### src/rtl/shapool_job_ctrl_pkg.sv
// Shared constants, status codes and state encoding for the shapool job controller.
// Latency: n/a (declarations only).
// Backpressure: n/a.
package shapool_pkg;

  // Job frame: 32 B midstate, 12 B message head, 2 B difficulty mask, 1 B nonce start MSB
  localparam int             JOB_LEN  = 47;
  localparam logic [5:0]     JOB_LAST = 6'(JOB_LEN - 1);
  localparam logic [5:0]     OFS_HEAD = 6'd32;
  localparam logic [5:0]     OFS_DIFF = 6'd44;
  localparam logic [5:0]     OFS_NSM  = 6'd46;

  // Result frame: status byte followed by the 32-bit candidate nonce, MSB first
  localparam int             RES_LEN  = 5;
  localparam logic [2:0]     RES_LAST = 3'(RES_LEN - 1);

  localparam logic [7:0]     STATUS_FOUND     = 8'h01;
  localparam logic [7:0]     STATUS_EXHAUSTED = 8'h02;

  // Nonce increments between a candidate's launch and its success evaluation
  localparam int             DEFAULT_NONCE_PIPE_OFFSET = 2;

  typedef enum logic [1:0] {
    ST_LOAD   = 2'd0,
    ST_RUN    = 2'd1,
    ST_REPORT = 2'd2
  } state_t;

endpackage

### src/rtl/shapool_job_ctrl_if.sv
// Host byte streams: job bytes in (rx), result bytes out (tx).
// Latency: n/a (wiring only).
// Backpressure: valid/ready on both streams; a byte moves when valid && ready at a clock edge.
interface shapool_job_ctrl_if;
  logic [7:0] rx_data;
  logic       rx_valid;
  logic       rx_ready;
  logic [7:0] tx_data;
  logic       tx_valid;
  logic       tx_ready;

  modport master (
    output rx_data, rx_valid, tx_ready,
    input  rx_ready, tx_data, tx_valid
  );

  modport slave (
    input  rx_data, rx_valid, tx_ready,
    output rx_ready, tx_data, tx_valid
  );
endinterface

### src/rtl/shapool_result_tx.sv
// Serializes a 5-byte result frame (status, then 32-bit word MSB first) onto a byte stream.
// Latency: first byte valid the edge after start; one byte per accepted handshake.
// Backpressure: tx_data/tx_valid held until tx_ready; flush drops any frame in flight.
module shapool_result_tx
  import shapool_pkg::*;
(
  input  logic        clk,
  input  logic        reset_n,
  input  logic        start,
  input  logic        flush,
  input  logic [7:0]  status,
  input  logic [31:0] word,
  output logic [7:0]  tx_data,
  output logic        tx_valid,
  input  logic        tx_ready,
  output logic        done
);

  logic [31:0] rest;
  logic [2:0]  sent;

  // Final byte of the frame is being accepted this cycle
  assign done = tx_valid && tx_ready && (sent == RES_LAST);

  // Frame load, byte advance on handshake, and flush
  always_ff @(posedge clk or negedge reset_n) begin
    if (!reset_n) begin
      tx_data  <= 8'h00;
      tx_valid <= 1'b0;
      rest     <= 32'h0;
      sent     <= 3'd0;
    end else if (flush) begin
      tx_valid <= 1'b0;
      sent     <= 3'd0;
    end else if (start) begin
      tx_valid <= 1'b1;
      tx_data  <= status;
      rest     <= word;
      sent     <= 3'd0;
    end else if (tx_valid && tx_ready) begin
      if (done) begin
        tx_valid <= 1'b0;
        sent     <= 3'd0;
      end else begin
        tx_data <= rest[31:24];
        rest    <= {rest[23:0], 8'h00};
        sent    <= sent + 3'd1;
      end
    end
  end

endmodule

### src/rtl/shapool_job_ctrl.sv
// Job controller: loads a 47-byte job, runs the pool until success, reports a 5-byte result.
// Latency: pool released on the edge accepting byte 46; result byte 0 valid the edge after success.
// Backpressure: rx_ready only in LOAD; result bytes held until tx_ready. Optional SHAPOOL_JOB_CTRL_EXHAUST_EN adds nonce-space exhaustion.
module shapool_job_ctrl
  import shapool_pkg::*;
#(
  parameter int  POOL_SIZE_LOG2    = 0,
  parameter int  NONCE_PIPE_OFFSET = DEFAULT_NONCE_PIPE_OFFSET,
  localparam int NONCE_WIDTH       = 32 - POOL_SIZE_LOG2
) (
  input  logic                   clk,
  input  logic                   reset_n,
  shapool_job_ctrl_if.slave      host,
  input  logic                   job_abort,
  output logic                   pool_reset_n,
  output logic [255:0]           pool_sha_state,
  output logic [95:0]            pool_message_head,
  output logic [15:0]            pool_difficulty_bm,
  output logic [7:0]             pool_nonce_start_MSB,
  input  logic                   pool_success,
  input  logic [NONCE_WIDTH-1:0] pool_nonce,
  output logic                   busy
);

  state_t                 state;
  logic [5:0]             idx;
  logic                   rx_fire;
  logic                   exhausted;
  logic                   report_start;
  logic                   tx_done;
  logic [NONCE_WIDTH-1:0] cand;
  logic [7:0]             rep_status;
  logic [31:0]            rep_word;

  assign host.rx_ready = (state == ST_LOAD);
  assign busy          = (state != ST_LOAD);
  assign rx_fire       = host.rx_valid && host.rx_ready;

`ifdef SHAPOOL_JOB_CTRL_EXHAUST_EN
  logic                   wrap_seen;
  logic [NONCE_WIDTH-1:0] nonce_start;

  // The pool starts counting from the job's MSB byte with all lower bits clear
  assign nonce_start = {pool_nonce_start_MSB, {(NONCE_WIDTH-8){1'b0}}};
  // Once the counter has wrapped, returning to the start (plus pipeline lag) means every nonce was tried
  assign exhausted   = wrap_seen &&
                       (pool_nonce == nonce_start + NONCE_WIDTH'(NONCE_PIPE_OFFSET));
  // Success on the same cycle wins over exhaustion
  assign cand        = pool_success ? (pool_nonce - NONCE_WIDTH'(NONCE_PIPE_OFFSET))
                                    : (nonce_start - NONCE_WIDTH'(1));
`else
  assign exhausted   = 1'b0;
  assign cand        = pool_nonce - NONCE_WIDTH'(NONCE_PIPE_OFFSET);
`endif

  assign report_start = (state == ST_RUN) && !job_abort && (pool_success || exhausted);
  assign rep_status   = pool_success ? STATUS_FOUND : STATUS_EXHAUSTED;
  assign rep_word     = 32'(cand);

  // Job load, pool run control and result handoff
  always_ff @(posedge clk or negedge reset_n) begin
    if (!reset_n) begin
      state                <= ST_LOAD;
      idx                  <= 6'd0;
      pool_sha_state       <= '0;
      pool_message_head    <= '0;
      pool_difficulty_bm   <= '0;
      pool_nonce_start_MSB <= '0;
      pool_reset_n         <= 1'b0;
`ifdef SHAPOOL_JOB_CTRL_EXHAUST_EN
      wrap_seen            <= 1'b0;
`endif
    end else begin
      case (state)
        ST_LOAD: begin
          if (job_abort) begin
            idx <= 6'd0;
          end else if (rx_fire) begin
            if (idx < OFS_HEAD)      pool_sha_state     <= {pool_sha_state[247:0], host.rx_data};
            else if (idx < OFS_DIFF) pool_message_head  <= {pool_message_head[87:0], host.rx_data};
            else if (idx < OFS_NSM)  pool_difficulty_bm <= {pool_difficulty_bm[7:0], host.rx_data};
            else                     pool_nonce_start_MSB <= host.rx_data;
            if (idx == JOB_LAST) begin
              idx          <= 6'd0;
              state        <= ST_RUN;
              pool_reset_n <= 1'b1;
`ifdef SHAPOOL_JOB_CTRL_EXHAUST_EN
              wrap_seen    <= 1'b0;
`endif
            end else begin
              idx <= idx + 6'd1;
            end
          end
        end
        ST_RUN: begin
          if (job_abort || report_start) begin
            state        <= job_abort ? ST_LOAD : ST_REPORT;
            pool_reset_n <= 1'b0;
          end
`ifdef SHAPOOL_JOB_CTRL_EXHAUST_EN
          else if (&pool_nonce) begin
            wrap_seen <= 1'b1;
          end
`endif
        end
        ST_REPORT: begin
          if (job_abort || tx_done) state <= ST_LOAD;
        end
        default: begin
          state        <= ST_LOAD;
          pool_reset_n <= 1'b0;
        end
      endcase
    end
  end

  shapool_result_tx u_result_tx (
    .clk      (clk),
    .reset_n  (reset_n),
    .start    (report_start),
    .flush    (job_abort),
    .status   (rep_status),
    .word     (rep_word),
    .tx_data  (host.tx_data),
    .tx_valid (host.tx_valid),
    .tx_ready (host.tx_ready),
    .done     (tx_done)
  );

endmodule

### src/flat_wrapper.sv
// flat-port wrapper written by rule: the top's interface ports become plain ports
module shapool_job_ctrl_flat import shapool_pkg::*;
#(
  parameter int  POOL_SIZE_LOG2    = 0,
  parameter int  NONCE_PIPE_OFFSET = DEFAULT_NONCE_PIPE_OFFSET,
  localparam int NONCE_WIDTH       = 32 - POOL_SIZE_LOG2
)
  (clk, reset_n, job_abort, pool_reset_n, pool_sha_state, pool_message_head, pool_difficulty_bm, pool_nonce_start_MSB, pool_success, pool_nonce, busy, host_rx_data, host_rx_valid, host_tx_ready, host_rx_ready, host_tx_data, host_tx_valid);
  shapool_job_ctrl_if host_i ();
  input  logic clk;
  input  logic reset_n;
  input  logic job_abort;
  output logic pool_reset_n;
  output logic [255:0] pool_sha_state;
  output logic [95:0] pool_message_head;
  output logic [15:0] pool_difficulty_bm;
  output logic [7:0] pool_nonce_start_MSB;
  input  logic pool_success;
  input  logic [NONCE_WIDTH-1:0] pool_nonce;
  output logic busy;
  input wire logic [$bits(host_i.rx_data)-1:0] host_rx_data;
  input wire logic [$bits(host_i.rx_valid)-1:0] host_rx_valid;
  input wire logic [$bits(host_i.tx_ready)-1:0] host_tx_ready;
  output wire logic [$bits(host_i.rx_ready)-1:0] host_rx_ready;
  output wire logic [$bits(host_i.tx_data)-1:0] host_tx_data;
  output wire logic [$bits(host_i.tx_valid)-1:0] host_tx_valid;
  assign host_i.rx_data = host_rx_data;
  assign host_i.rx_valid = host_rx_valid;
  assign host_i.tx_ready = host_tx_ready;
  assign host_rx_ready = host_i.rx_ready;
  assign host_tx_data = host_i.tx_data;
  assign host_tx_valid = host_i.tx_valid;
  shapool_job_ctrl #(.POOL_SIZE_LOG2(POOL_SIZE_LOG2), .NONCE_PIPE_OFFSET(NONCE_PIPE_OFFSET)) u_core (.clk(clk), .reset_n(reset_n), .host(host_i), .job_abort(job_abort), .pool_reset_n(pool_reset_n), .pool_sha_state(pool_sha_state), .pool_message_head(pool_message_head), .pool_difficulty_bm(pool_difficulty_bm), .pool_nonce_start_MSB(pool_nonce_start_MSB), .pool_success(pool_success), .pool_nonce(pool_nonce), .busy(busy));
endmodule
### config.mk
export PLATFORM = ihp-sg13g2
export DESIGN_NAME = shapool_job_ctrl_flat
export DESIGN_NICKNAME = d
export VERILOG_FILES = /design/src/rtl/shapool_job_ctrl_pkg.sv /design/src/rtl/shapool_job_ctrl_if.sv /design/src/rtl/shapool_result_tx.sv /design/src/rtl/shapool_job_ctrl.sv /design/src/flat_wrapper.sv
export SDC_FILE = /design/constraint.sdc
export NUM_CORES = 1
export LEC_CHECK = 0
export BUFFER_PORTS_ARGS = -buffer_cell sg13g2_buf_2
export CORE_ASPECT_RATIO = 1.1
export CORE_MARGIN = 20
export CORE_UTILIZATION = 54
export DETAILED_ROUTE_END_ITERATION = 8
export GPL_ROUTABILITY_DRIVEN = 0
export PLACE_DENSITY = 0.85
export SLEW_MARGIN = 20
export SYNTH_ARGS = -nofsm -noshare
export SYNTH_HDL_FRONTEND = slang
export SYNTH_SLANG_ARGS = --single-unit
### constraint.sdc
create_clock -name clk -period 1.6 [get_ports clk]
set_clock_uncertainty 0.2 [all_clocks]
set_input_delay 0.08 -clock clk [delete_from_list [all_inputs] [get_ports clk]]
set_output_delay 0.08 -clock clk [all_outputs]
set_load 0.01 [all_outputs]
### ihp-sg13g2_excerpts/config.mk
# From ihp-sg13g2/config.mk (excerpt)
# A value set with ?= is a default, which the design's own settings replace.
export DONT_USE_CELLS += \
sg13g2_lgcp_1 \
sg13g2_sighold \
sg13g2_slgcp_1 \
sg13g2_dfrbp_2
export IO_PLACER_V ?= Metal2
export IO_PLACER_H ?= Metal3
export MIN_ROUTING_LAYER    ?= Metal2
export MAX_ROUTING_LAYER    ?= Metal5
### ihp-sg13g2_excerpts/tech.lef
# From ihp-sg13g2/lef/sg13g2_tech.lef (excerpt)
LAYER Metal1
  TYPE ROUTING ;
  DIRECTION HORIZONTAL ;
  PITCH 0.42 ;
  WIDTH 0.16 ;
END Metal1
LAYER Metal2
  TYPE ROUTING ;
  DIRECTION VERTICAL ;
  PITCH 0.48 ;
  WIDTH 0.20 ;
END Metal2
LAYER Metal3
  TYPE ROUTING ;
  DIRECTION HORIZONTAL ;
  PITCH 0.42 ;
  WIDTH 0.20 ;
END Metal3
LAYER Metal4
  TYPE ROUTING ;
  DIRECTION VERTICAL ;
  PITCH 0.48 ;
  WIDTH 0.20 ;
END Metal4
LAYER Metal5
  TYPE ROUTING ;
  DIRECTION HORIZONTAL ;
  PITCH 0.42 ;
  WIDTH 0.20 ;
END Metal5
# From ihp-sg13g2/lef/sg13g2_stdcell.lef (excerpt)
SITE CoreSite
  CLASS CORE ;
  SIZE 0.48 BY 3.78 ;
END CoreSite
### ihp-sg13g2_excerpts/setRC.tcl
# From ihp-sg13g2/setRC.tcl (excerpt)
# kohm/um and pF/um, for estimates until the routed wires are extracted.
set_layer_rc -layer Metal2 -resistance 2.53519E-03 -capacitance 1.69121E-04
set_layer_rc -layer Metal3 -resistance 1.54329E-03 -capacitance 1.82832E-04
set_layer_rc -layer Metal4 -resistance 6.31424E-04 -capacitance 1.66454E-04
set_layer_rc -layer Metal5 -resistance 6.84051E-04 -capacitance 8.57431E-05
set_wire_rc -signal -resistance 2.07259E-03 -capacitance 1.73072E-04
set_wire_rc -clock -resistance 2.48603E-03 -capacitance 1.44812E-04
### ihp-sg13g2_excerpts/cells.lib
/* Excerpt of the cell library that the flow read, with its values unchanged. It holds, for a
   selection of cell families, the type with the most instances after synthesis of run 1. It also
   covers part of the worst setup path after layout of run 1. Delay tables are given for some arcs
   of that path. Other cells, attributes and tables are omitted. */
/* ihp-sg13g2/lib/sg13g2_stdcell_typ_1p20V_25C.lib */
library (sg13g2_stdcell_typ_1p20V_25C) {
  delay_model : table_lookup;
  capacitive_load_unit (1,pf);
  leakage_power_unit : "1pW";
  time_unit : "1ns";
  voltage_unit : "1V";
  nom_temperature : 25;
  nom_voltage : 1.2;
  operating_conditions (sg13g2_stdcell_typ_1p20V_25C) {
    process : 1;
    temperature : 25;
    voltage : 1.2;
  }
  lu_table_template (TIMING_DELAY_7x7ds1) {
    variable_1 : input_net_transition;
    variable_2 : total_output_net_capacitance;
  }
  cell (sg13g2_buf_4) {
    area : 14.5152;
    pin (X) {
      direction : "output";
      function : "A";
      max_capacitance : 1.2;
      timing () {
        related_pin : "A";
        timing_sense : positive_unate;
        timing_type : combinational;
        cell_fall (TIMING_DELAY_7x7ds1) {
          index_1 ("0.0186, 0.0966, 0.174, 0.3294, 0.6408, 1.263, 2.5074");
          index_2 ("0.001, 0.0936, 0.156, 0.2592, 0.432, 0.72, 1.2");
          values ( \
            "0.0624446, 0.126646, 0.162059, 0.219971, 0.3164, 0.47678, 0.744084", \
            "0.0998451, 0.165055, 0.200625, 0.258456, 0.354944, 0.515315, 0.782426", \
            "0.124525, 0.191821, 0.227359, 0.285247, 0.381483, 0.541902, 0.809068", \
            "0.159644, 0.231784, 0.267445, 0.325087, 0.421314, 0.581694, 0.848629", \
            "0.206049, 0.287523, 0.324136, 0.381138, 0.476863, 0.636349, 0.903047", \
            "0.260422, 0.356317, 0.393672, 0.451581, 0.546171, 0.704788, 0.970741", \
            "0.316414, 0.433542, 0.476436, 0.536923, 0.632485, 0.792146, 1.05667" \
          );
        }
      }
    }
    pin (A) {
      direction : "input";
      capacitance : 0.00370215;
    }
  }
  cell (sg13g2_dfrbpq_1) {
    area : 48.9888;
    cell_leakage_power : 510.516;
    pin (Q) {
      direction : "output";
      function : "IQ";
      max_capacitance : 0.3;
    }
    pin (CLK) {
      direction : "input";
      capacitance : 0.00276968;
    }
    pin (D) {
      direction : "input";
      capacitance : 0.00141962;
    }
    pin (RESET_B) {
      direction : "input";
      capacitance : 0.00508666;
    }
    ff (IQ,IQN) {
      clear : "RESET_B'";
      clocked_on : "CLK";
      next_state : "D";
    }
  }
  cell (sg13g2_mux2_1) {
    area : 18.144;
    cell_leakage_power : 246.339;
    pin (X) {
      direction : "output";
      function : "(!S*A0)+(S*A1)";
      max_capacitance : 0.3;
    }
    pin (A0) {
      direction : "input";
      capacitance : 0.00278055;
    }
    pin (A1) {
      direction : "input";
      capacitance : 0.00288461;
    }
    pin (S) {
      direction : "input";
      capacitance : 0.00505031;
    }
  }
  cell (sg13g2_nand2_1) {
    area : 7.2576;
    cell_leakage_power : 81.2456;
    pin (Y) {
      direction : "output";
      function : "!(A*B)";
      max_capacitance : 0.3;
    }
    pin (A) {
      direction : "input";
      capacitance : 0.00288593;
    }
    pin (B) {
      direction : "input";
      capacitance : 0.00297812;
    }
  }
  cell (sg13g2_nand4_1) {
    area : 10.8864;
    pin (Y) {
      direction : "output";
      function : "!(A*B*C*D)";
      max_capacitance : 0.3;
      timing () {
        related_pin : "B";
        timing_sense : negative_unate;
        timing_type : combinational;
        cell_fall (TIMING_DELAY_7x7ds1) {
          index_1 ("0.0186, 0.0966, 0.174, 0.3294, 0.6408, 1.263, 2.5074");
          index_2 ("0.001, 0.0234, 0.039, 0.0648, 0.108, 0.18, 0.3");
          values ( \
            "0.0712232, 0.249198, 0.371532, 0.573904, 0.912287, 1.4768, 2.41725", \
            "0.0971045, 0.281225, 0.404159, 0.607289, 0.945852, 1.51009, 2.45048", \
            "0.115536, 0.311595, 0.435433, 0.638403, 0.97753, 1.54208, 2.48256", \
            "0.142168, 0.366828, 0.495835, 0.701153, 1.0408, 1.60588, 2.54714", \
            "0.179651, 0.458491, 0.602686, 0.821321, 1.16821, 1.73442, 2.67545", \
            "0.235331, 0.597597, 0.774187, 1.02576, 1.4034, 1.98936, 2.93715", \
            "0.322433, 0.80121, 1.02814, 1.34115, 1.78887, 2.44142, 3.4374" \
          );
        }
      }
    }
    pin (A) {
      direction : "input";
      capacitance : 0.00287103;
    }
    pin (B) {
      direction : "input";
      capacitance : 0.00301034;
    }
    pin (C) {
      direction : "input";
      capacitance : 0.00302907;
    }
    pin (D) {
      direction : "input";
      capacitance : 0.00299934;
    }
  }
  cell (sg13g2_o21ai_1) {
    area : 9.072;
    pin (Y) {
      direction : "output";
      function : "!((A1+A2)*B1)";
      max_capacitance : 0.3;
      timing () {
        related_pin : "A1";
        timing_sense : negative_unate;
        timing_type : combinational;
        cell_rise (TIMING_DELAY_7x7ds1) {
          index_1 ("0.0186, 0.0966, 0.174, 0.3294, 0.6408, 1.263, 2.5074");
          index_2 ("0.001, 0.0234, 0.039, 0.0648, 0.108, 0.18, 0.3");
          values ( \
            "0.0668415, 0.223627, 0.330984, 0.508018, 0.804765, 1.29807, 2.12143", \
            "0.0953483, 0.256032, 0.363672, 0.540956, 0.837477, 1.33134, 2.15476", \
            "0.113884, 0.283765, 0.391799, 0.569293, 0.86581, 1.36012, 2.18272", \
            "0.14018, 0.334521, 0.447091, 0.626565, 0.923634, 1.41808, 2.24234", \
            "0.177062, 0.419033, 0.545726, 0.737104, 1.04045, 1.5361, 2.35958", \
            "0.230108, 0.545586, 0.69841, 0.92049, 1.25197, 1.76604, 2.59242", \
            "0.311662, 0.729801, 0.929623, 1.20332, 1.59581, 2.17108, 3.04503" \
          );
        }
      }
    }
    pin (A1) {
      direction : "input";
      capacitance : 0.00337155;
    }
    pin (A2) {
      direction : "input";
      capacitance : 0.0033406;
    }
    pin (B1) {
      direction : "input";
      capacitance : 0.00320963;
    }
  }
}
; ---- Use of the excerpt's cells after synthesis of run 1
[synth_cells_by_type]
columns = lib_cell, n, total_area_um2
row1 = dfrbpq_1, 429, 21016.2
row2 = mux2_1, 400, 7257.6
row3 = nand2_1, 40, 290.3
row4 = o21ai_1, 31, 281.2
row5 = buf_4, 12, 174.2
row6 = nand4_1, 3, 32.7
row7 = other types (23), 230, 2325.9
row8 = all cells, 1145, 31378.1

; ---- Slew, load and delay along the final worst setup path of run 1
; Loads are pin plus wire capacitance. Wire resistance can move a delay away from a plain table lookup.
[layout_path_start]
path_type = input-to-reg
input_arrival_ns = 0.0800
[layout_arcs]
columns = lib_cell, pins, edge_in_out, input_wire_delay_ns, in_slew_ns, load_cap_pF, arc_delay_ns, out_arrival_ns
row1 = dlygate4sd3_1, A to X, fall to fall, 0.0000, 0.0001, 0.0052, 0.3633, 0.4433
row2 = buf_2, A to X, fall to fall, 0.0000, 0.0429, 0.0191, 0.0966, 0.5400
row3 = nor4_1, B to Y, fall to rise, 0.0003, 0.0415, 0.0099, 0.2246, 0.7648
row4 = nand4_1, B to Y, rise to fall, 0.0001, 0.2179, 0.0060, 0.1682, 0.9332
row5 = buf_4, A to X, fall to fall, 0.0001, 0.1211, 0.0490, 0.1413, 1.0746
row6 = o21ai_1, A1 to Y, fall to rise, 0.0008, 0.0533, 0.0038, 0.0995, 1.1749
row7 = dlygate4sd3_1, A to X, rise to rise, 0.0000, 0.0801, 0.0085, 0.4033, 1.5782
row8 = a21oi_1, A1 to Y, rise to fall, 0.0002, 0.0542, 0.0039, 0.0660, 1.6443
[layout_capture]
arrival_time_ns = 1.6444
t_required_ns = 1.6150
setup_slack_ns = -0.0293

==> results of run 1 <==
cells by family (layout without fill, tap and decap cells):
| logic type | count (synthesis) | after routing | synth area share (%) |
|---|---|---|---|
| flip-flops | 429 | 429 | 66.98 |
| multiplexers | 400 | 400 | 23.13 |
| AND/OR/NAND/NOR | 148 | 148 | 4.273 |
| buffers and inverters | 77 | 775 | 2.492 |
| AO/OA/AOI/OAI | 65 | 65 | 1.925 |
| XOR/XNOR | 26 | 26 | 1.203 |
power breakdown:
part	switching (mW)	total, mW	internal, mW
logic	1.38	3.07	1.69
clock network	2.93	8.44	5.51
registers	0.971	17.5	16.6
worst paths after layout:
path                                                  to  cells past startpoint
setup / recovery             u_core.u_result_tx.rest[26]                      8
hold / removal                u_core.u_result_tx.rest[8]                      7
setup reg to reg               u_core.pool_sha_state[82]                      6
hold reg to reg            u_core.u_result_tx.tx_data[1]                      2
max in group asynchronous     u_core.pool_sha_state[123]                      7
min in group asynchronous     u_core.pool_sha_state[143]                      3
final cells by class:
type	instances	area, µm²	area share (%)
Multi-Input combinational cell	639	9622	23.87
Inverter	7	39.92	0.09901
Sequential cell	429	21020	52.13
Clock buffer	66	2776	6.886
Timing Repair Buffer	702	6862	17.02
flip-flops by register name, summed over array words and instances (netlist names):
register and cells:
u_core.pool_sha_state 256, u_core.pool_message_head 96, u_core.u_result_tx.rest 32, u_core.pool_difficulty_bm 16
u_core.pool_nonce_start_MSB 8, u_core.u_result_tx.tx_data 8, u_core.idx 6, u_core.u_result_tx.sent 3
u_core.state 2, u_core.pool_reset_n 1, u_core.u_result_tx.tx_valid 1
worst register-to-register path, stage delays in order (launching register included):
cell      delay (ns)
dfrbpq_1        0.18
or2_1           0.14
nor4_2          0.16
buf_4           0.19
buf_2           0.16
buf_2           0.18
mux2_1          0.21
cell usage after synthesis, types with 2 or more instances:
master | n | area [µm²]
a21o_1 | 2 | 25.40
a21oi_1 | 28 | 254.0
a22oi_1 | 4 | 43.39
and2_1 | 2 | 18.14
buf_1 | 25 | 181.4
buf_2 | 27 | 244.9
buf_4 | 12 | 174.2
buf_8 | 6 | 141.5
dfrbpq_1 | 429 | 21020
inv_1 | 6 | 32.66
mux2_1 | 400 | 7258
nand2_1 | 40 | 290.3
nand2b_1 | 4 | 36.29
nand3_1 | 14 | 127.0
nand3b_1 | 4 | 50.80
nand4_1 | 3 | 32.66
nor2_1 | 32 | 232.2
nor2_2 | 2 | 21.77
nor2b_1 | 9 | 81.65
nor3_1 | 15 | 136.1
nor3_2 | 5 | 81.65
nor4_1 | 8 | 87.09
nor4_2 | 4 | 87.09
o21ai_1 | 31 | 281.2
or2_1 | 5 | 45.36
xnor2_1 | 21 | 304.8
xor2_1 | 5 | 72.58
metal layers:
metal | vias to the layer above | wire length [µm] | part of all wire, %
Metal1 | 5807 | - | -
Metal2 | 5513 | 36000 | 52
Metal3 | 219 | 31830 | 46
Metal4 | 5 | 1505 | 2.2
Metal5 | - | 49 | 0.071
stage by stage:
step / cells / area (µm²)
after global routing: 1843 / 40320
after floorplan: 1145 / 31380
after global placement: 1714 / 36510
after detailed placement: 1718 / 36540
after CTS: 1840 / 40250
final: 1843 / 40320
timing repair:
action | in CTS | in global routing
hold buffers | 56 | 0
endpoints found under the hold margin | 86 | 0
pin swaps | 0 | 7
resized for setup | 2 | 13
cloned | 0 | 0
setup buffers | 0 | 4
setup endpoints to repair | 165 | 64
==> results_dict.tcl, run 1 <==
set metrics [dict create \
    run_status "finished, violations left" \
    violations "negative setup slack" \
    drv_cap 0 \
    gr-usage-metal2_pct 27.51 \
    cp-end-kind "flop" \
    fin_crit_ns 1.629 \
    io_buffers 433 \
    startpoint_type "primary input" \
    final_common_cell "buf_2" \
    finalMaxSlewViolations 0 \
    crit_path_start "pool_nonce[16]" \
    top_usage_layer "Metal2" \
    peakVddDrop_v 0.01168 \
    hpwl_um 51950 \
    tns_ns -0.02932 \
    relSlewSlack_pct 88.31 \
    ys.flop_type "dfrbpq_1" \
    hold_ws_ns 0.05110 \
    antenna_found_initial 0 \
    metal3_usage_pct 18.00 \
    ys_ff_latch 429 \
    root_buffer "buf_8" \
    synth_warnings 1 \
    synthToLayoutAreaGrowth_pct 28.48 \
    finalCritPeriodShare_pct 101.8 \
    drc 0 \
    cpMostUsedCell "dlygate4sd3_1" \
    wl_um 69390 \
    clockBufferDepth 3 \
    cpMaxStageDelayCell "dlygate4sd3_1" \
    wl_per_cell_um 37.65 \
    vias 11540 \
    syn_inst 1145 \
    synth_cell_type_count 29 \
    critPathBufInv 4 \
    cts_made_buffers 63 \
    grt_max_degree 9 \
    worst_pin_slew_ns 0.2930 \
    critPathKind "in -> reg" \
    required_ns 1.62 \
    final_cell_mix "buf_2, dfrbpq_1, mux2_1, buf_1, buf_16" \
    fmax_mhz 613.8 \
    final_layout_size_suffix_gt1_share_pct 31.96 \
    syn-num-nets 1191 \
    die-width_um 269.8 \
    cts.sinks 429 \
    report.power.total_mw 29.04 \
    initial_utilization_pct 54.82 \
    h-tree-depth 3 \
    routed_via_density 6.264 \
    finalSetupViolCount 1 \
    die_h_um 292.8 \
    coreArea_mm2 0.05724 \
    pre_cts_ws_ns -0.09815 \
    rows 66 \
    leakagePower_nw 1450 \
    finalWorstSetupSlack_ns -0.02932 \
    drt_iter0_markers 659 \
    fill_cells 2145 \
    clk_latency_ns 0.33 \
    finalNetCount 1888 \
    grt_pass1_wl_um 101700 \
    p_per_area_mw_per_mm2 720.4 \
    die_area_mm2 0.07901 \
    grt_pass1_vias 12340 \
    num_tap_cells 0 \
    grtUsageTotal_pct 11.17 \
    cts_tree "done" \
    drv_fanout 0 \
    path_clk_slew_ns 0.03 \
    path_delay_family "buffers and inverters" \
    dr.pass1.iters 5 \
    synth_area_mm2 0.03138 \
    postLayoutCoreUtil_pct 70.43 \
    hp-class "in -> reg" \
    finalHoldViolCount 0 \
    hold_start "pool_nonce[2]" \
    timing.reg2reg.setup_slack_ns 0.05 \
    gr-total-overflow 0 \
    rsz0062_at_grt "true" \
    grt_use_metal4_pct 0.1976 \
    crit_chain "dlygate4sd3_1, buf_2, nor4_1, nand4_1, buf_4, o21ai_1, dlygate4sd3_1, a21oi_1" \
    cp_max_fo 8 \
    post_synth.cell_area_avg_um2 27.40 \
    ant_nets 0 \
    diodes 0 \
    slowest_delay_ns 0.40 \
    io_pins 434 \
    arrival_ns 1.64 \
    yosysSeqAreaShare_pct 66.98 \
    rr_startpoint "u_core.state[1]" \
]
(Power assumes the default switching activity.)
==> inputs of run 2 (changes only) <==
Settings changed: RECOVER_POWER set to 25.
==> run 2 against run 1 <==
Net effect: die area unchanged; largest cell class unchanged; cell count stayed put; combinational power is 4% lower; the flow still finishes with violations (negative setup slack).
==> results_dict.tcl, run 2 (synthesis gave the netlist of run 1 again) <==
set metrics [dict create \
    drc 0 \
    wl_per_cell_um 37.62 \
    final-instance-count-excl-fill 1843 \
    dr.pass1.iters 5 \
    wl_metal2_um 35920 \
    num_tap_cells 0 \
    routed_via_density 6.282 \
    drt_iter0_markers 665 \
    io_pins 434 \
    gr-total-overflow 0 \
    run_status "finished, violations left" \
    final_cell_mix "dfrbpq_1, mux2_1, buf_1, buf_2, buf_16" \
    wl_um 69340 \
    io_buffers 433 \
    ant_nets 0 \
    reg2reg_to "u_core.pool_sha_state[82]" \
    grt_pass1_wl_um 101700 \
    wl_metal4_um 1481 \
    finalHoldViolCount 0 \
    peakVddDrop_v 0.01169 \
    cts.sinks 429 \
    coreArea_mm2 0.05724 \
    final_common_cell "dfrbpq_1" \
    cts_tree "done" \
    rsz0062_at_grt "true" \
    finalMaxSlewViolations 0 \
    drv_fanout 0 \
    timing.reg2reg.setup_slack_ns 0.05 \
    finalNetCount 1888 \
    critPathKind "in -> reg" \
    synthToLayoutAreaGrowth_pct 27.18 \
    fin_crit_ns 1.644 \
    place_area_mm2 0.03654 \
    route.metal3.wl_um 31890 \
    final_layout_size_suffix_gt1_share_pct 20.56 \
    finalSetupViolCount 1 \
    grt_max_degree 9 \
    drv_cap 0 \
    cp-end-kind "flop" \
    cp_max_fo 8 \
    path_clk_slew_ns 0.03 \
    grt_pass1_vias 12340 \
    grtUsageTotal_pct 11.17 \
    finalCritPeriodShare_pct 102.8 \
    fmax_mhz 608.2 \
    vias 11580 \
    root_buffer "buf_8" \
    clockBufferDepth 3 \
    worst_pin_slew_ns 0.2935 \
    antenna_found_initial 0 \
    hold_ws_ns 0.05333 \
    violations "negative setup slack" \
    leakagePower_nw 1444 \
    largest_reg_flops 256 \
    cp-endpoint "u_core.u_result_tx.rest[26]" \
    ff2ff_path_depth 6 \
    p_per_area_mw_per_mm2 724.9 \
    finalWorstSetupSlack_ns -0.04407 \
    regMostFlops "u_core.pool_sha_state" \
    initial_utilization_pct 54.82 \
    rr_startpoint "u_core.state[1]" \
    top_layer_used "Metal5" \
    die-width_um 269.8 \
    hp-class "in -> reg" \
    top_regs "u_core.pool_sha_state x256, u_core.pool_message_head x96, u_core.u_result_tx.rest x32" \
    hpwl_um 51950 \
    post-place-cells 1718 \
    startpoint_type "primary input" \
    rows 66 \
    arrival_ns 1.66 \
    tns_ns -0.04407 \
    required_ns 1.62 \
    die_h_um 292.8 \
    crit_path_start "pool_nonce[12]" \
    diodes 0 \
    die_area_mm2 0.07901 \
    relSlewSlack_pct 88.29 \
    h-tree-depth 3 \
    clk_latency_ns 0.34 \
    cts_made_buffers 63 \
    hold_start "pool_nonce[2]" \
    design_area_mm2 0.03991 \
]
## run 2: changes by cell type in the layout (fill, tap and decap cells not counted)
cell,delta
buf_8,-2
buf_1,+210
buf_2,-208
## run 2: metrics by stage
stage                     total power [mW]  worst slack (ns)  util [%]
after floorplan                      18.50            0.1325         -
after global placement               20.45          -0.03929     63.79
after detailed placement             20.58          -0.09815     63.84
after CTS                            29.08           0.01476     70.32
after global routing                 29.65          -0.04223     69.72
final                                28.93          -0.04407     69.72
## run 2: power breakdown
part           internal (mW)  switching, mW
Clock                   5.51           2.94
Sequential              16.6          0.973
Combinational           1.57           1.38
## run 2: repair_timing
item | 4_1_cts | 5_1_grt
pin swaps | 0 | 7
hold buffers | 56 | 0
gates resized for setup | 2 | 13
setup endpoints to repair | 165 | 64
setup buffers | 0 | 4
hold endpoints to repair | 86 | 0
## run 2: critical path, cell delays in order
cell and delay [ns]:
dlygate4sd3_1 0.36, buf_2 0.10, nor3_1 0.21, nand4_1 0.18
buf_4 0.14, o21ai_1 0.10, dlygate4sd3_1 0.41, a21oi_1 0.07
## run 2: metal layers
layer	up-vias	track usage, %
Metal1	5812	-
Metal2	5533	27.51
Metal3	229	18.00
Metal4	4	0.1976
Metal5	-	0
## run 2: worst min-delay path by stage
stage                             endpoint  slack (ns)  cells after the start
6_report        u_core.u_result_tx.rest[8]        0.05                      7
5_1_grt        u_core.u_result_tx.rest[30]        0.03                      6
4_1_cts         u_core.u_result_tx.rest[8]        0.02                      7
3_5_place_dp    u_core.u_result_tx.rest[0]        0.06                      3
3_3_place_gp    u_core.u_result_tx.rest[0]        0.05                      3
2_1_floorplan                u_core.idx[0]       -0.02                      0
## run 2: layout make-up
type | instances | area (µm²)
Sequential cell | 429 | 21020
Fill cell | 2269 | 17330
Multi-Input combinational cell | 639 | 9622
Timing Repair Buffer | 702 | 6452
Clock buffer | 66 | 2776
Inverter | 7 | 39.92
==> inputs of run 3 (changes only) <==
Settings changed: HOLD_SLACK_MARGIN set to 0.08.
==> run 3 against run 2 <==
Net effect: the flow finishes with violations (negative hold slack, negative setup slack); total power barely moved; sequential cell count did not move; clock power barely moved; first-iteration DRC count fell by 5.0%; utilization fell by 0.054 points; hold slack got worse by 0.30 ns; highest routed layer is now Metal4; global-route usage fell by 0.076 points; sequential power barely moved.
==> results_dict.tcl, run 3 (synthesis gave the netlist of run 1 again) <==
set metrics [dict create \
    run_status "finished, violations left" \
    violations "negative hold slack, negative setup slack" \
    initial_utilization_pct 54.82 \
    report.power.total_mw 28.93 \
    grtUsageTotal_pct 11.10 \
    h-tree-depth 3 \
    startpoint_type "primary input" \
    hp-class "in -> reg" \
    drc 0 \
    whs_path_depth 2 \
    required_ns 1.62 \
    top_regs "u_core.pool_sha_state x256, u_core.pool_message_head x96, u_core.u_result_tx.rest x32" \
    final_common_cell "dfrbpq_1" \
    drv_fanout 0 \
    drv_cap 0 \
    diodes 0 \
    cp_max_fo 8 \
    crit_chain "dlygate4sd3_1, buf_2, nor4_2, nand4_1, buf_2, o21ai_1, dlygate4sd3_1, a21oi_1" \
    hold_start "pool_nonce[1]" \
    rsz0062_at_grt "true" \
    die_area_mm2 0.07901 \
    largest_reg_flops 256 \
    cts_tree "done" \
    dr.pass1.iters 4 \
    cp-end-kind "flop" \
    finalCritPeriodShare_pct 103.5 \
    rr_startpoint "u_core.state[1]" \
    fin_crit_ns 1.656 \
    gr-total-overflow 0 \
    place_area_mm2 0.03654 \
    finalHoldViolCount 2 \
    drt_iter0_markers 632 \
    synthToLayoutAreaGrowth_pct 27.08 \
    ff2ff_path_depth 6 \
    pre_cts_ws_ns -0.09815 \
    hold_ws_ns -0.2493 \
    gr-usage-metal2_pct 27.24 \
    intPower_mw 23.63 \
    clk_latency_ns 0.34 \
    top_usage_layer "Metal2" \
    critPathKind "in -> reg" \
    die_h_um 292.8 \
    grt_pass1_vias 12310 \
    fill_cells 2279 \
    arrival_ns 1.67 \
    antenna_found_initial 0 \
    grt_use_metal4_pct 0.1317 \
    rows 66 \
    wl_per_cell_um 37.52 \
    ant_nets 0 \
    leakagePower_nw 1443 \
    wl_um 69110 \
    clockBufferDepth 3 \
    slowest_delay_ns 0.41 \
    cts.sinks 429 \
    metal3_usage_pct 18.00 \
    relSlewSlack_pct 88.22 \
    finalNetCount 1887 \
    regMostFlops "u_core.pool_sha_state" \
    cpMaxStageDelayCell "dlygate4sd3_1" \
    coreArea_mm2 0.05724 \
    finalWorstSetupSlack_ns -0.05643 \
    design_area_mm2 0.03988 \
    io_buffers 433 \
    fmax_mhz 603.7 \
    final-instance-count-excl-fill 1842 \
    p_switching_mw 5.299 \
    routed_via_density 6.275 \
    vias 11560 \
    grt_pass1_wl_um 101000 \
    path_clk_slew_ns 0.03 \
    hpwl_um 51950 \
    worst_pin_slew_ns 0.2953 \
    finalSetupViolCount 1 \
    timing.reg2reg.setup_slack_ns 0.05 \
    peakVddDrop_v 0.01168 \
    reg2reg_to "u_core.pool_sha_state[82]" \
    die-width_um 269.8 \
    p_per_area_mw_per_mm2 725.6 \
    seq_power_share_pct 60.6 \
    num_tap_cells 0 \
    final_layout_size_suffix_gt1_share_pct 20.52 \
    grt_max_degree 9 \
    post-place-cells 1718 \
    cts_made_buffers 63 \
    switching_share_pct 18.32 \
    root_buffer "buf_8" \
    whs_endpoint "u_core.u_result_tx.rest[1]" \
    io_pins 434 \
    final_cell_mix "dfrbpq_1, mux2_1, buf_1, buf_2, buf_16" \
    clkPwrFrac_pct 29.2 \
    finalMaxSlewViolations 0 \
    power_frac_comb_pct 10.2 \
]
[run 3: cell count changes in the layout (fill, tap and decap cells not counted), sizes merged]
| cell | delta |
|---|---|
| dlygate4sd3 | -3 |
| dlygate4sd2 | +1 |
| buf | +1 |
[run 3: through the flow]
| stage | util, % | hold WS (ns) | TNS, ns |
|---|---|---|---|
| after CTS | 70.23 | -0.2830 | 0 |
| after global routing | 69.66 | -0.2809 | -0.2424 |
| after detailed placement | 63.84 | 0.06148 | -7.455 |
| after global placement | 63.79 | 0.05325 | -1.298 |
| final | 69.66 | -0.2493 | -0.05643 |
| after floorplan | - | -0.02299 | 0 |
[run 3: worst max-delay path, delay by kind of cell]
kind	cells	cell delay (ns)
compound gates	2	0.20
buf+inv	4	1.04
simple gates	2	0.36
[run 3: timing repair]
item | in CTS | in global routing
endpoints found under the hold margin | 119 | 5
hold buffers | 53 | 1
gates resized for setup | 2 | 12
endpoints found under the setup margin | 165 | 58
pin swaps | 0 | 6
setup buffers | 0 | 5
[run 3: how the worst max path moves through the flow]
stage	start	to	slack, ns	cells past startpoint
floorplan	u_core.state[0]	u_core.pool_message_head[18]	0.13	11
global placement	u_core.state[1]	u_core.pool_sha_state[78]	-0.04	6
detailed placement	u_core.state[1]	u_core.pool_sha_state[94]	-0.1	6
CTS	pool_nonce[16]	u_core.u_result_tx.rest[30]	0.01	8
global route	u_core.state[1]	u_core.pool_sha_state[20]	-0.02	6
finish	pool_nonce[16]	u_core.u_result_tx.rest[26]	-0.06	8
[run 3: area by class of cell]
class                           instances  area [µm²]  share of cell area (%)
Clock buffer                           66        2776                   6.962
Inverter                                7       39.92                  0.1001
Multi-Input combinational cell        639        9624                   24.13
Sequential cell                       429       21020                   52.71
Timing Repair Buffer                  701        6419                   16.10
[run 3: per-layer routing]
metal	vias up	wire length, µm
Metal5	-	0
Metal4	0	1620
Metal3	241	31990
Metal2	5506	35500
Metal1	5812	-
[run 3: power groups by stage]
stage	Clock [mW]	Combinational [mW]	Sequential, mW
floorplan	0	0.991	17.5
finish	8.45	2.94	17.5
global route	8.85	3.13	17.7
global placement	0	2.87	17.6
CTS	8.49	3.05	17.5
detailed placement	0	2.96	17.6
